`src/rtl/sim_clock_divider_if.sv`:
```
// sim_clock_divider_if: configuration request port of the clock divider
interface sim_clock_divider_if #(
   parameter int CHANNELS  = 4,
   parameter int CNT_WIDTH = 8
);
   localparam int CW = CHANNELS > 1 ? $clog2(CHANNELS) : 1;
   logic                 cfg_valid;
   logic                 cfg_ready;
   logic [CW-1:0]        cfg_chan;
   logic [CNT_WIDTH-1:0] cfg_div;
   logic [CNT_WIDTH-1:0] cfg_phase;
   logic                 cfg_err;
   modport master (output cfg_valid, cfg_chan, cfg_div, cfg_phase, input cfg_ready, cfg_err);
   modport slave  (input cfg_valid, cfg_chan, cfg_div, cfg_phase, output cfg_ready, cfg_err);
endinterface

```
`src/rtl/sim_clock_divider.sv`:
```
// sim_clock_divider: multi-channel programmable integer clock divider with
// phase offset, glitch-free enable and reconfiguration at safe boundaries
module sim_clock_divider #(
   parameter int CHANNELS    = 4,
   parameter int CNT_WIDTH   = 8,
   parameter int DEFAULT_DIV = 1
) (
   input  logic                clk_i,
   input  logic                rst_ni,
   sim_clock_divider_if.slave  cfg,
   input  logic [CHANNELS-1:0] en_i,
   output logic [CHANNELS-1:0] clk_o,
   output logic [CHANNELS-1:0] locked_o
);
   localparam int CW = CHANNELS > 1 ? $clog2(CHANNELS) : 1;
   localparam logic [CW:0] NCH = (CW+1)'(CHANNELS);
   logic [CHANNELS-1:0] busy;
   logic                in_range;
   assign in_range = {1'b0, cfg.cfg_chan} < NCH;
   assign cfg.cfg_ready = ~|busy;
   always_ff @(posedge clk_i or negedge rst_ni)
      if (!rst_ni) cfg.cfg_err <= 1'b0;
      else cfg.cfg_err <= cfg.cfg_valid && !in_range;
   for (genvar g = 0; g < CHANNELS; g++) begin : ch
      logic [CNT_WIDTH-1:0] div, cnt, pend_div, pend_phase;
      logic                 out, run, pend, locked, wrap, fall, acc;
      assign wrap = cnt == div - 1'b1;
      assign fall = run && out && wrap;
      assign acc = cfg.cfg_valid && cfg.cfg_ready && cfg.cfg_chan == CW'(g);
      assign busy[g] = pend && cfg.cfg_chan == CW'(g);
      assign clk_o[g] = out;
      assign locked_o[g] = locked;
      // Reconfiguration and disable only act at a falling edge or while idle,
      // so no high pulse is ever shortened.
      always_ff @(posedge clk_i or negedge rst_ni)
         if (!rst_ni) begin
            div <= CNT_WIDTH'(DEFAULT_DIV);
            cnt <= '0;
            out <= 1'b0;
            run <= 1'b0;
            pend <= 1'b0;
            pend_div <= '0;
            pend_phase <= '0;
            locked <= 1'b0;
         end else begin
            if (acc) begin
               pend <= 1'b1;
               pend_div <= cfg.cfg_div;
               pend_phase <= cfg.cfg_phase;
            end
            if (pend && (fall || !run)) begin
               div <= pend_div;
               cnt <= pend_phase < pend_div ? pend_phase : '0;
               out <= 1'b0;
               locked <= 1'b0;
               pend <= 1'b0;
               run <= pend_div != '0 && en_i[g];
            end else if (!run) begin
               run <= en_i[g] && div != '0;
               cnt <= '0;
            end else if (fall && !en_i[g]) begin
               run <= 1'b0;
               cnt <= '0;
               out <= 1'b0;
               locked <= 1'b0;
            end else if (wrap) begin
               cnt <= '0;
               out <= ~out;
               if (out) locked <= 1'b1;
            end else cnt <= cnt + 1'b1;
         end
   end
endmodule

```
`src/flat_wrapper.sv`:
```
// flat-port wrapper written by rule: the top's interface ports become plain ports
module sim_clock_divider_flat 
#(
   parameter int CHANNELS    = 4,
   parameter int CNT_WIDTH   = 8,
   parameter int DEFAULT_DIV = 1
)
  (clk_i, rst_ni, en_i, clk_o, locked_o, cfg_cfg_valid, cfg_cfg_chan, cfg_cfg_div, cfg_cfg_phase, cfg_cfg_ready, cfg_cfg_err);
  sim_clock_divider_if #(.CHANNELS(CHANNELS), .CNT_WIDTH(CNT_WIDTH)) cfg_i ();
  input  logic clk_i;
  input  logic rst_ni;
  input  logic [CHANNELS-1:0] en_i;
  output logic [CHANNELS-1:0] clk_o;
  output logic [CHANNELS-1:0] locked_o;
  input wire logic [$bits(cfg_i.cfg_valid)-1:0] cfg_cfg_valid;
  input wire logic [$bits(cfg_i.cfg_chan)-1:0] cfg_cfg_chan;
  input wire logic [$bits(cfg_i.cfg_div)-1:0] cfg_cfg_div;
  input wire logic [$bits(cfg_i.cfg_phase)-1:0] cfg_cfg_phase;
  output wire logic [$bits(cfg_i.cfg_ready)-1:0] cfg_cfg_ready;
  output wire logic [$bits(cfg_i.cfg_err)-1:0] cfg_cfg_err;
  assign cfg_i.cfg_valid = cfg_cfg_valid;
  assign cfg_i.cfg_chan = cfg_cfg_chan;
  assign cfg_i.cfg_div = cfg_cfg_div;
  assign cfg_i.cfg_phase = cfg_cfg_phase;
  assign cfg_cfg_ready = cfg_i.cfg_ready;
  assign cfg_cfg_err = cfg_i.cfg_err;
  sim_clock_divider #(.CHANNELS(CHANNELS), .CNT_WIDTH(CNT_WIDTH), .DEFAULT_DIV(DEFAULT_DIV)) u_core (.clk_i(clk_i), .rst_ni(rst_ni), .cfg(cfg_i), .en_i(en_i), .clk_o(clk_o), .locked_o(locked_o));
endmodule
```
`config.mk`:
```
export PLATFORM = ihp-sg13g2
export DESIGN_NAME = sim_clock_divider_flat
export DESIGN_NICKNAME = d
export VERILOG_FILES = /design/src/rtl/sim_clock_divider_if.sv /design/src/rtl/sim_clock_divider.sv /design/src/flat_wrapper.sv
export SDC_FILE = /design/constraint.sdc
export NUM_CORES = 1
export LEC_CHECK = 0
export BUFFER_PORTS_ARGS = -buffer_cell sg13g2_buf_2
export CAP_MARGIN = 20
export CORE_MARGIN = 35
export CORE_UTILIZATION = 48
export CTS_CLUSTER_SIZE = 5
export DETAILED_ROUTE_END_ITERATION = 10
export PLACE_DENSITY = 0.67
export SYNTH_ARGS = -nofsm -noshare
export SYNTH_HDL_FRONTEND = slang
export SYNTH_SLANG_ARGS = --single-unit
export TNS_END_PERCENT = 50
```
`constraint.sdc`:
```
create_clock -name clk_i -period 2.2 [get_ports clk_i]
set_clock_uncertainty 0.15 [all_clocks]
set_input_delay 0.33 -clock clk_i [delete_from_list [all_inputs] [get_ports clk_i]]
set_output_delay 0.33 -clock clk_i [all_outputs]
set_load 0.005 [all_outputs]
```
==> impl_metrics.tcl, run 1 <==
set metrics [dict create \
    dp.final_hpwl_um 19300 \
    grt_usage 0.0596 \
    timing.critical_path.mode_cell "a22oi_1" \
    setup_viol 0 \
    grt_overflow 0 \
    htree_levels 5 \
    worstMarginPinSlew_ns 0.504 \
    finalSetupTns_ns 0 \
    grt_pass1_vias 6304 \
    critPathMaxFanout 7 \
    hold_viol_final 0 \
    p_int_w 0.00876 \
    path_cells "nand2b_1, nor3_1, a22oi_1, a221oi_1, a22oi_1, nor2b_1, a21oi_2, o21ai_1" \
    gp_congestion 0.489 \
    final_antenna_net_count 0 \
    io_pins 35 \
    syn-num-nets 901 \
    ctsResizeCount 0 \
    fin_area_um2 16100 \
    synthTopCellsByArea "dfrbpq_1 (49%), mux2_1 (7.1%), o21ai_1 (6.4%), nand2_1 (4.9%), xnor2_1 (3.3%)" \
    fmax_ghz 0.533 \
    syn_area_per_cell_um2 16.3 \
    clkTransAtPathRegs_ns 0.03 \
    drv_slew 0 \
    start_kind "flip-flop" \
    worstSetupPathType "flip-flop to flip-flop" \
    violations "max-fanout violations" \
    holdPathEnd "u_core.ch[1].pend_div[7]" \
    rows 44 \
    yosysWarnings 1 \
    relSlewSlack 0.799 \
    firstDrtPassIters 4 \
    crit_arrival_ns 1.96 \
    grt_pass1_wl_um 41100 \
    dr.first_iter.drc_count 242 \
    port_buffers 33 \
    nets 984 \
    die_w_um 243 \
    coreArea_um2 28700 \
    min_path_cells 3 \
    drcViolationCount 0 \
    nFillCells 1554 \
    min_period_over_period 0.853 \
    placed_area_um2 14500 \
    rsz0062_at_grt "no" \
    dieArea_um2 58900 \
    combPwrFrac 0.238 \
    p_switching_w 0.00317 \
    r2r_start "u_core.ch[2].div[1]" \
    regToRegSetupSlack_ns 0.32 \
    cap_violations 0 \
    cts_buffers 49 \
    power_frac_clock 0.262 \
    synthDistinctLibCells 37 \
    viasPerCell 6.27 \
    cts_sinks 144 \
    p_seq_frac 0.500 \
    synth-seq-cells 144 \
    cpPeakStageDelay_ns 0.33 \
    initial_core_util 0.499 \
    die_y_um 243 \
    antenna_found_initial 0 \
    status "finished with violations" \
    taps 0 \
    mostFrequentLayoutCells "dfrbpq_1 (144), o21ai_1 (101), nand2_1 (96)" \
    clk_path_buf_depth 3 \
    yosysSeqAreaShare 0.493 \
    syn-cell-area_um2 14300 \
    area_delta_synth_final_pct 12.9 \
    required_ns 2.28 \
    cp_slowest_cell "a221oi_1" \
    hp-class "primary input to flip-flop" \
    drv_fanout 1 \
    insertion_delay_ns 0.37 \
    p_per_area_nw_per_um2 739 \
    hold_ws_ns 0.0298 \
    diodes 0 \
    p_sw_frac 0.266 \
    r2r_end "u_core.ch[2].cnt[0]" \
    power_leakage_nw 883 \
    post_drt_wl_per_cell_um 26.7 \
    worstHoldStart "cfg_cfg_div[7]" \
    clockRootBuffer "buf_8" \
    final_common_cell "dfrbpq_1" \
    yosysTopAreaCell "dfrbpq_1" \
    vdd_drop_max_mv 7.60 \
    grt_max_degree 17 \
    drive_above_1_share 0.0946 \
    routed_wirelength_um 26000 \
    synth_top_area_share 0.493 \
    ff2ff_path_depth 8 \
    syn_inst 876 \
    crit_path_end_kind "flip-flop" \
    cts_tree "built" \
    num_vias 6105 \
    period_minus_slack_ns 1.88 \
]
==> critical path, delay by kind of cell (launching register included) <==
kind	cells	cell delay [ns]
AND/OR/NAND/NOR	3	0.41
AO/OA/AOI/OAI	5	0.97
flip-flops	1	0.21
==> final cells by class <==
class / count / area [um2] / area share
Tie cell: 1 / 7.26 / 0.000449
Multi-Input combinational cell: 614 / 6410 / 0.397
Clock inverter: 16 / 87.1 / 0.00539
Clock buffer: 49 / 1500 / 0.0932
Inverter: 64 / 348 / 0.0216
Sequential cell: 144 / 7050 / 0.437
Timing Repair Buffer: 85 / 733 / 0.0454
==> per-stage QoR <==
stage / setup WS [ns] / total power, W / std cells / utilization
after floorplan: 0.539 / 0.00810 / 876 / -
after global placement: 0.351 / 0.00874 / 904 / 0.506
after detailed placement: 0.340 / 0.00879 / 904 / 0.506
after CTS: 0.325 / 0.0119 / 973 / 0.563
after global routing: 0.0800 / 0.0126 / 973 / 0.563
final: 0.323 / 0.0119 / 973 / 0.563
==> layer usage <==
layer   GRT usage  vias up  routed length, um
Metal2      0.144     2777              13800
Metal3     0.0988       66              11800
Metal5          0        -                  0
Metal4   0.000514        0                383
Metal1          -     3262                  -
==> worst max path at each step <==
stage / start / end / slack [ns] / cells after the start
after floorplan: u_core.ch[0].div[0] / u_core.ch[0].cnt[1] / 0.54 / 10
after global placement: u_core.ch[2].div[1] / u_core.ch[2].cnt[0] / 0.35 / 8
after detailed placement: u_core.ch[2].div[1] / u_core.ch[2].cnt[0] / 0.34 / 8
after CTS: u_core.ch[2].div[1] / u_core.ch[2].cnt[0] / 0.33 / 8
after global routing: u_core.ch[2].div[1] / u_core.ch[2].cnt[3] / 0.08 / 8
final: u_core.ch[2].div[1] / u_core.ch[2].cnt[0] / 0.32 / 8
==> flip-flops by register name, summed over array words and instances (netlist names) <==
register,flops
u_core.ch.div,32
u_core.ch.locked,4
u_core.ch.pend_phase,32
u_core.ch.run,4
u_core.ch.out,4
u_core.ch.pend_div,32
u_core.ch.pend,4
u_core.ch.cnt,32
==> kinds of logic (layout without fill, tap and decap cells) <==
family / Yosys count / in the layout / share of synthesized area
buf+inv: 117 / 214 / 0.0580
xor+xnor: 51 / 51 / 0.0518
compound gates: 170 / 170 / 0.118
flops: 144 / 144 / 0.493
other cells: 1 / 1 / 0.000507
mux: 57 / 57 / 0.0737
simple gates: 336 / 336 / 0.205
==> synthesized netlist by cell type <==
master / instances
a21o_1: 15
nor4_2: 1
or4_1: 2
buf_8: 1
nor2b_2: 1
mux4_1: 1
nand2b_1: 31
xor2_1: 18
tielo: 1
nand3b_1: 6
nand2_1: 96
buf_1: 38
inv_1: 64
or2_1: 10
a221oi_1: 10
nor3_1: 23
and3_1: 4
nor2b_1: 38
nand2b_2: 1
nand2_2: 1
nor3_2: 1
dfrbpq_1: 144
a21oi_2: 2
a21oi_1: 31
mux2_1: 56
nor4_1: 10
and2_1: 11
buf_2: 4
nand3_1: 33
a22oi_1: 11
nand4_1: 15
xnor2_1: 33
o21ai_1: 101
and4_1: 3
nor2_1: 47
buf_4: 10
or3_1: 2
==> timing repair <==
item,4_1_cts,5_1_grt
hold buffers,4,0
setup buffers,0,0
endpoints found under the hold margin,4,0
==> power by group through the flow <==
| stage | Clock, W | Sequential, W | Combinational, W |
|---|---|---|---|
| 2_1_floorplan | 0 | 0.00562 | 0.00247 |
| 3_3_place_gp | 0 | 0.00597 | 0.00277 |
| 3_5_place_dp | 0 | 0.00599 | 0.00280 |
| 4_1_cts | 0.00315 | 0.00597 | 0.00284 |
| 5_1_grt | 0.00328 | 0.00609 | 0.00319 |
| 6_report | 0.00313 | 0.00596 | 0.00284 |
(Power assumes the default switching activity.)
==> run 2: changes to the inputs <==
--- a/config.mk
+++ b/config.mk
@@ -11,7 +11,7 @@
 export CORE_UTILIZATION = 48
 export CTS_CLUSTER_SIZE = 5
 export DETAILED_ROUTE_END_ITERATION = 10
-export PLACE_DENSITY = 0.67
+export PLACE_DENSITY = 0.63
 export SYNTH_ARGS = -nofsm -noshare
 export SYNTH_HDL_FRONTEND = slang
 export SYNTH_SLANG_ARGS = --single-unit
==> run 2 against run 1 <==
The flow still finishes with violations (max-fanout violations); sequential share of layout area shrank 0.064 points; die area unchanged; setup slack got worse by 0.074 ns; non-clock buffer count shrank 1; fmax fell by 3.8%; via count is 3.2% higher; count of clock-buffer cells in the layout unchanged; worst hold slack worse by 0.0094 ns; register-to-register slack worse by 0.07 ns; global-route usage is 0.24 points higher; routed wire length rose by 4.1%; critical endpoint is now u_core.ch[3].div[2]; largest power group unchanged.
==> impl_metrics.tcl, run 2 (synthesis gave the netlist of run 1 again) <==
set metrics [dict create \
    viasPerCell 6.48 \
    grt_usage 0.0620 \
    area_delta_synth_final_pct 13.1 \
    ff2ff_path_depth 8 \
    initial_core_util 0.499 \
    min_path_cells 3 \
    final_common_cell "dfrbpq_1" \
    regToRegSetupSlack_ns 0.25 \
    path_cells "nand2b_2, nor3_1, a22oi_1, a221oi_1, nand3_1, a21o_1, buf_1, mux2_1" \
    violations "max-fanout violations" \
    io_pins 35 \
    cts_sinks 144 \
    finalSetupTns_ns 0 \
    cpPeakStageDelay_ns 0.25 \
    period_minus_slack_ns 1.95 \
    fin_area_um2 16200 \
    required_ns 2.30 \
    status "finished with violations" \
    dp.final_hpwl_um 20400 \
    grt_pass1_vias 6350 \
    gp_congestion 0.486 \
    worstSetupPathType "flip-flop to flip-flop" \
    relSlewSlack 0.812 \
    finalPower_w 0.0120 \
    r2r_end "u_core.ch[3].div[2]" \
    drcViolationCount 0 \
    ctsResizeCount 0 \
    routed_wirelength_um 27000 \
    p_per_area_nw_per_um2 742 \
    r2r_start "u_core.ch[3].div[1]" \
    insertion_delay_ns 0.37 \
    vdd_drop_max_mv 8.13 \
    grt_pass1_wl_um 42400 \
    rsz0062_at_grt "no" \
    cp_slowest_cell "a21o_1" \
    min_period_over_period 0.887 \
    critPathMaxFanout 8 \
    crit_buf_inv 1 \
    setup_viol 0 \
    post_drt_wl_per_cell_um 27.8 \
    dr_wl_metal4_um 1220 \
    antenna_found_initial 0 \
    drive_above_1_share 0.0957 \
    fmax_ghz 0.513 \
    cap_violations 0 \
    drv_slew 0 \
    rows 44 \
    power_leakage_nw 886 \
    final_antenna_net_count 0 \
    critical-path-top-delay-family "compound AO/OA/AOI/OAI gates" \
    clk_path_buf_depth 3 \
    worstMarginPinSlew_ns 0.470 \
    drv_fanout 1 \
    coreArea_um2 28700 \
    wl_metal3_um 11600 \
    die_w_um 243 \
    top_layer_used "Metal4" \
    num_vias 6298 \
    port_buffers 33 \
    cts_buffers 49 \
    crit_arrival_ns 2.05 \
    diodes 0 \
    hold_viol_final 0 \
    holdPathEnd "u_core.ch[1].pend_div[2]" \
    mostFrequentLayoutCells "dfrbpq_1 (144), o21ai_1 (101), nand2_1 (96)" \
    dr.first_iter.drc_count 383 \
    placed_area_um2 14500 \
    dieArea_um2 58900 \
    nets 983 \
    grt_max_degree 17 \
    crit_path_end_kind "flip-flop" \
    taps 0 \
    firstDrtPassIters 4 \
    grt_overflow 0 \
    worstHoldStart "cfg_cfg_div[2]" \
    metal2_length_um 14300 \
    clkTransAtPathRegs_ns 0.03 \
    die_y_um 243 \
    start_kind "flip-flop" \
    hp-class "primary input to flip-flop" \
    clockRootBuffer "buf_8" \
    cts_tree "built" \
    htree_levels 5 \
]
run 2: cell types whose count changed in the layout (fill, tap and decap cells not counted), sizes merged:
cell,before,now
dlygate4sd3,4,6
buf,130,127
run 2: layout make-up:
type	instances	area, um2
fill	1529	12500
sequential	144	7050
multi-input combinational	614	6410
clock buffer	49	1500
timing repair buffer	84	757
inverter	64	348
clock inverter	16	87.1
tie	1	7.26
run 2: worst register-to-register path, stage by stage, from the launching register on:
cell	delay, ns
dfrbpq_1	0.21
nand2b_2	0.15
nor3_1	0.14
a22oi_1	0.11
a221oi_1	0.24
nand3_1	0.21
a21o_1	0.25
buf_1	0.19
mux2_1	0.17
run 2: how the worst max path moves through the flow:
stage                        startpoint                  end  cells after the start
floorplan           u_core.ch[0].div[0]  u_core.ch[0].cnt[1]                     10
global placement    u_core.ch[3].div[1]  u_core.ch[3].div[1]                      8
detailed placement  u_core.ch[3].div[1]  u_core.ch[3].div[2]                      8
CTS                 u_core.ch[3].div[1]  u_core.ch[3].div[1]                      8
global route        u_core.ch[3].div[1]  u_core.ch[3].cnt[1]                      8
finish              u_core.ch[3].div[1]  u_core.ch[3].div[2]                      8
run 2: where the power goes:
part	switching [W]	internal, W
Combinational	0.00145	0.00144
Clock	0.000952	0.00218
Sequential	0.000837	0.00515
run 2: repair_timing:
item,4_1_cts,5_1_grt
setup buffers,0,0
hold endpoints to repair,6,0
hold buffers,6,0
run 2: per-layer routing:
| metal | up-vias | track usage |
|---|---|---|
| Metal1 | 3267 | - |
| Metal2 | 2876 | 0.158 |
| Metal3 | 155 | 0.0954 |
| Metal4 | 0 | 0.00103 |
| Metal5 | - | 0 |
run 2: per-stage QoR:
stage / worst slack [ns] / hold WS (ns) / instances / utilization
6_report: 0.249 / 0.0204 / 972 / 0.564
5_1_grt: 0.127 / 0.00475 / 972 / 0.564
4_1_cts: 0.276 / 0.00597 / 972 / 0.564
3_5_place_dp: 0.289 / 0.151 / 901 / 0.505
3_3_place_gp: 0.379 / 0.156 / 901 / 0.505
2_1_floorplan: 0.539 / 0.120 / 876 / -
==> run 3: changes to the inputs <==
==> constraint.sdc (replaced) <==
create_clock -name clk_i -period 2 [get_ports clk_i]
set_clock_uncertainty 0.15 [all_clocks]
set_input_delay 0.3 -clock clk_i [delete_from_list [all_inputs] [get_ports clk_i]]
set_output_delay 0.3 -clock clk_i [all_outputs]
set_load 0.005 [all_outputs]
==> run 3 against run 2 <==
Final cell count increased by 1.9%; first-iteration DRC count shrank 35%; critical endpoint is now u_core.ch[3].div[6]; fmax increased by 4.9%; clock power up 9.9%; count of clock-buffer cells in the layout unchanged; the run still ends with max-fanout violations unresolved.
==> impl_metrics.tcl, run 3 (synthesis gave the netlist of run 1 again) <==
set metrics [dict create \
    fmax_ghz 0.538 \
    cts_buffers 49 \
    die_w_um 243 \
    fin_area_um2 16400 \
    rsz0062_at_grt "yes" \
    hold_viol_final 0 \
    firstDrtPassIters 4 \
    grt_max_degree 17 \
    grt_pass1_wl_um 42400 \
    cts_sinks 144 \
    p_per_area_nw_per_um2 807 \
    setup_viol 0 \
    coreArea_um2 28700 \
    placed_area_um2 14500 \
    drcViolationCount 0 \
    dp.final_hpwl_um 20200 \
    crit_path_end_kind "flip-flop" \
    status "finished with violations" \
    finalSetupTns_ns 0 \
    vdd_drop_max_mv 13.9 \
    crit_arrival_ns 1.94 \
    drv_fanout 1 \
    final_antenna_net_count 0 \
    final_common_cell "dfrbpq_1" \
    htree_levels 5 \
    required_ns 2.08 \
    initial_core_util 0.499 \
    insertion_delay_ns 0.37 \
    post_drt_wl_per_cell_um 27.0 \
    worstMarginPinSlew_ns 0.387 \
    drv_slew 0 \
    gp_congestion 0.486 \
    cp-startpoint "u_core.ch[3].div[1]" \
    viasPerCell 6.33 \
    io_pins 35 \
    grt_pass1_vias 6430 \
    clkTransAtPathRegs_ns 0.03 \
    routed_wirelength_um 26700 \
    critPathMaxFanout 7 \
    power_leakage_nw 870 \
    r2r_start "u_core.ch[3].div[1]" \
    violations "max-fanout violations" \
    min_period_over_period 0.930 \
    hp-class "primary input to flip-flop" \
    dp_slack_ns 0.151 \
    die_y_um 243 \
    num_vias 6266 \
    worstHoldStart "cfg_cfg_phase[2]" \
    ctsResizeCount 0 \
    relSlewSlack 0.846 \
    dr.first_iter.drc_count 250 \
    clockRootBuffer "buf_8" \
    start_kind "flip-flop" \
    hold_ws_ns 0.00831 \
    period_minus_slack_ns 1.86 \
    rows 44 \
    dieArea_um2 58900 \
    antenna_found_initial 0 \
    mostFrequentLayoutCells "dfrbpq_1 (144), o21ai_1 (101), nand2_1 (96)" \
    finalPower_w 0.0132 \
    port_buffers 33 \
    setup_slack_ns 0.140 \
    grt_usage 0.0609 \
    grt_overflow 0 \
    area_delta_synth_final_pct 14.4 \
    taps 0 \
    nFillCells 1546 \
    diodes 0 \
    nets 1001 \
    cts_tree "built" \
    cap_violations 0 \
    clk_path_buf_depth 3 \
    drive_above_1_share 0.0960 \
    worstSetupPathType "flip-flop to flip-flop" \
]
## run 3: changes by cell type in the layout (fill, tap and decap cells not counted), sizes merged
cell / before / now
buf: 127 / 137
dlygate4sd3: 6 / 14
## run 3: worst max-delay path, stage by stage, from the launching register on
cell and delay (ns):
dfrbpq_1 0.21, nand2b_2 0.15, nor3_1 0.12, a22oi_1 0.09, a221oi_1 0.22, nand3_1 0.20
a21o_1 0.21, buf_1 0.17, buf_1 0.12, o21ai_1 0.09
## run 3: stage by stage
step | util | instances
detailed placement | 0.507 | 910
global placement | 0.507 | 910
CTS | 0.570 | 988
floorplan | - | 876
global route | 0.571 | 990
finish | 0.571 | 990
## run 3: metal layers
| layer | wire [um] | vias to the layer above | track usage |
|---|---|---|---|
| Metal2 | 14200 | 2834 | 0.150 |
| Metal3 | 11700 | 126 | 0.0980 |
| Metal1 | - | 3304 | - |
| Metal4 | 738 | 2 | 0.00103 |
| Metal5 | 24 | - | 0 |
## run 3: power by group
part           switching, W  internal [W]
registers          0.000922       0.00567
clock network       0.00105       0.00239
logic               0.00156       0.00161
## run 3: area by class of cell
cell class,count,area [um2],area share
sequential,144,7050,0.431
multi-input combinational,614,6410,0.392
clock buffer,49,1500,0.0919
timing repair buffer,102,949,0.0580
inverter,64,348,0.0213
clock inverter,16,87.1,0.00532
tie,1,7.26,0.000444
## run 3: worst paths after layout
kind                                               to  slack (ns)  depth (start not counted)
hold / removal             u_core.ch[3].pend_phase[2]       0.008                          3
min in group asynchronous         u_core.ch[1].cnt[5]        0.19                          2
setup reg to reg                  u_core.ch[3].div[6]        0.14                          9
setup / recovery                  u_core.ch[3].div[6]        0.14                          9
max in group asynchronous         u_core.ch[2].div[1]        1.12                          3
hold reg to reg                   u_core.ch[2].div[5]        0.16                          2
## run 3: repair_timing
action / CTS / global route
hold endpoints to repair: 16 / 1
hold buffers: 13 / 1
setup buffers: 0 / 1
setup endpoints to repair: 0 / 7
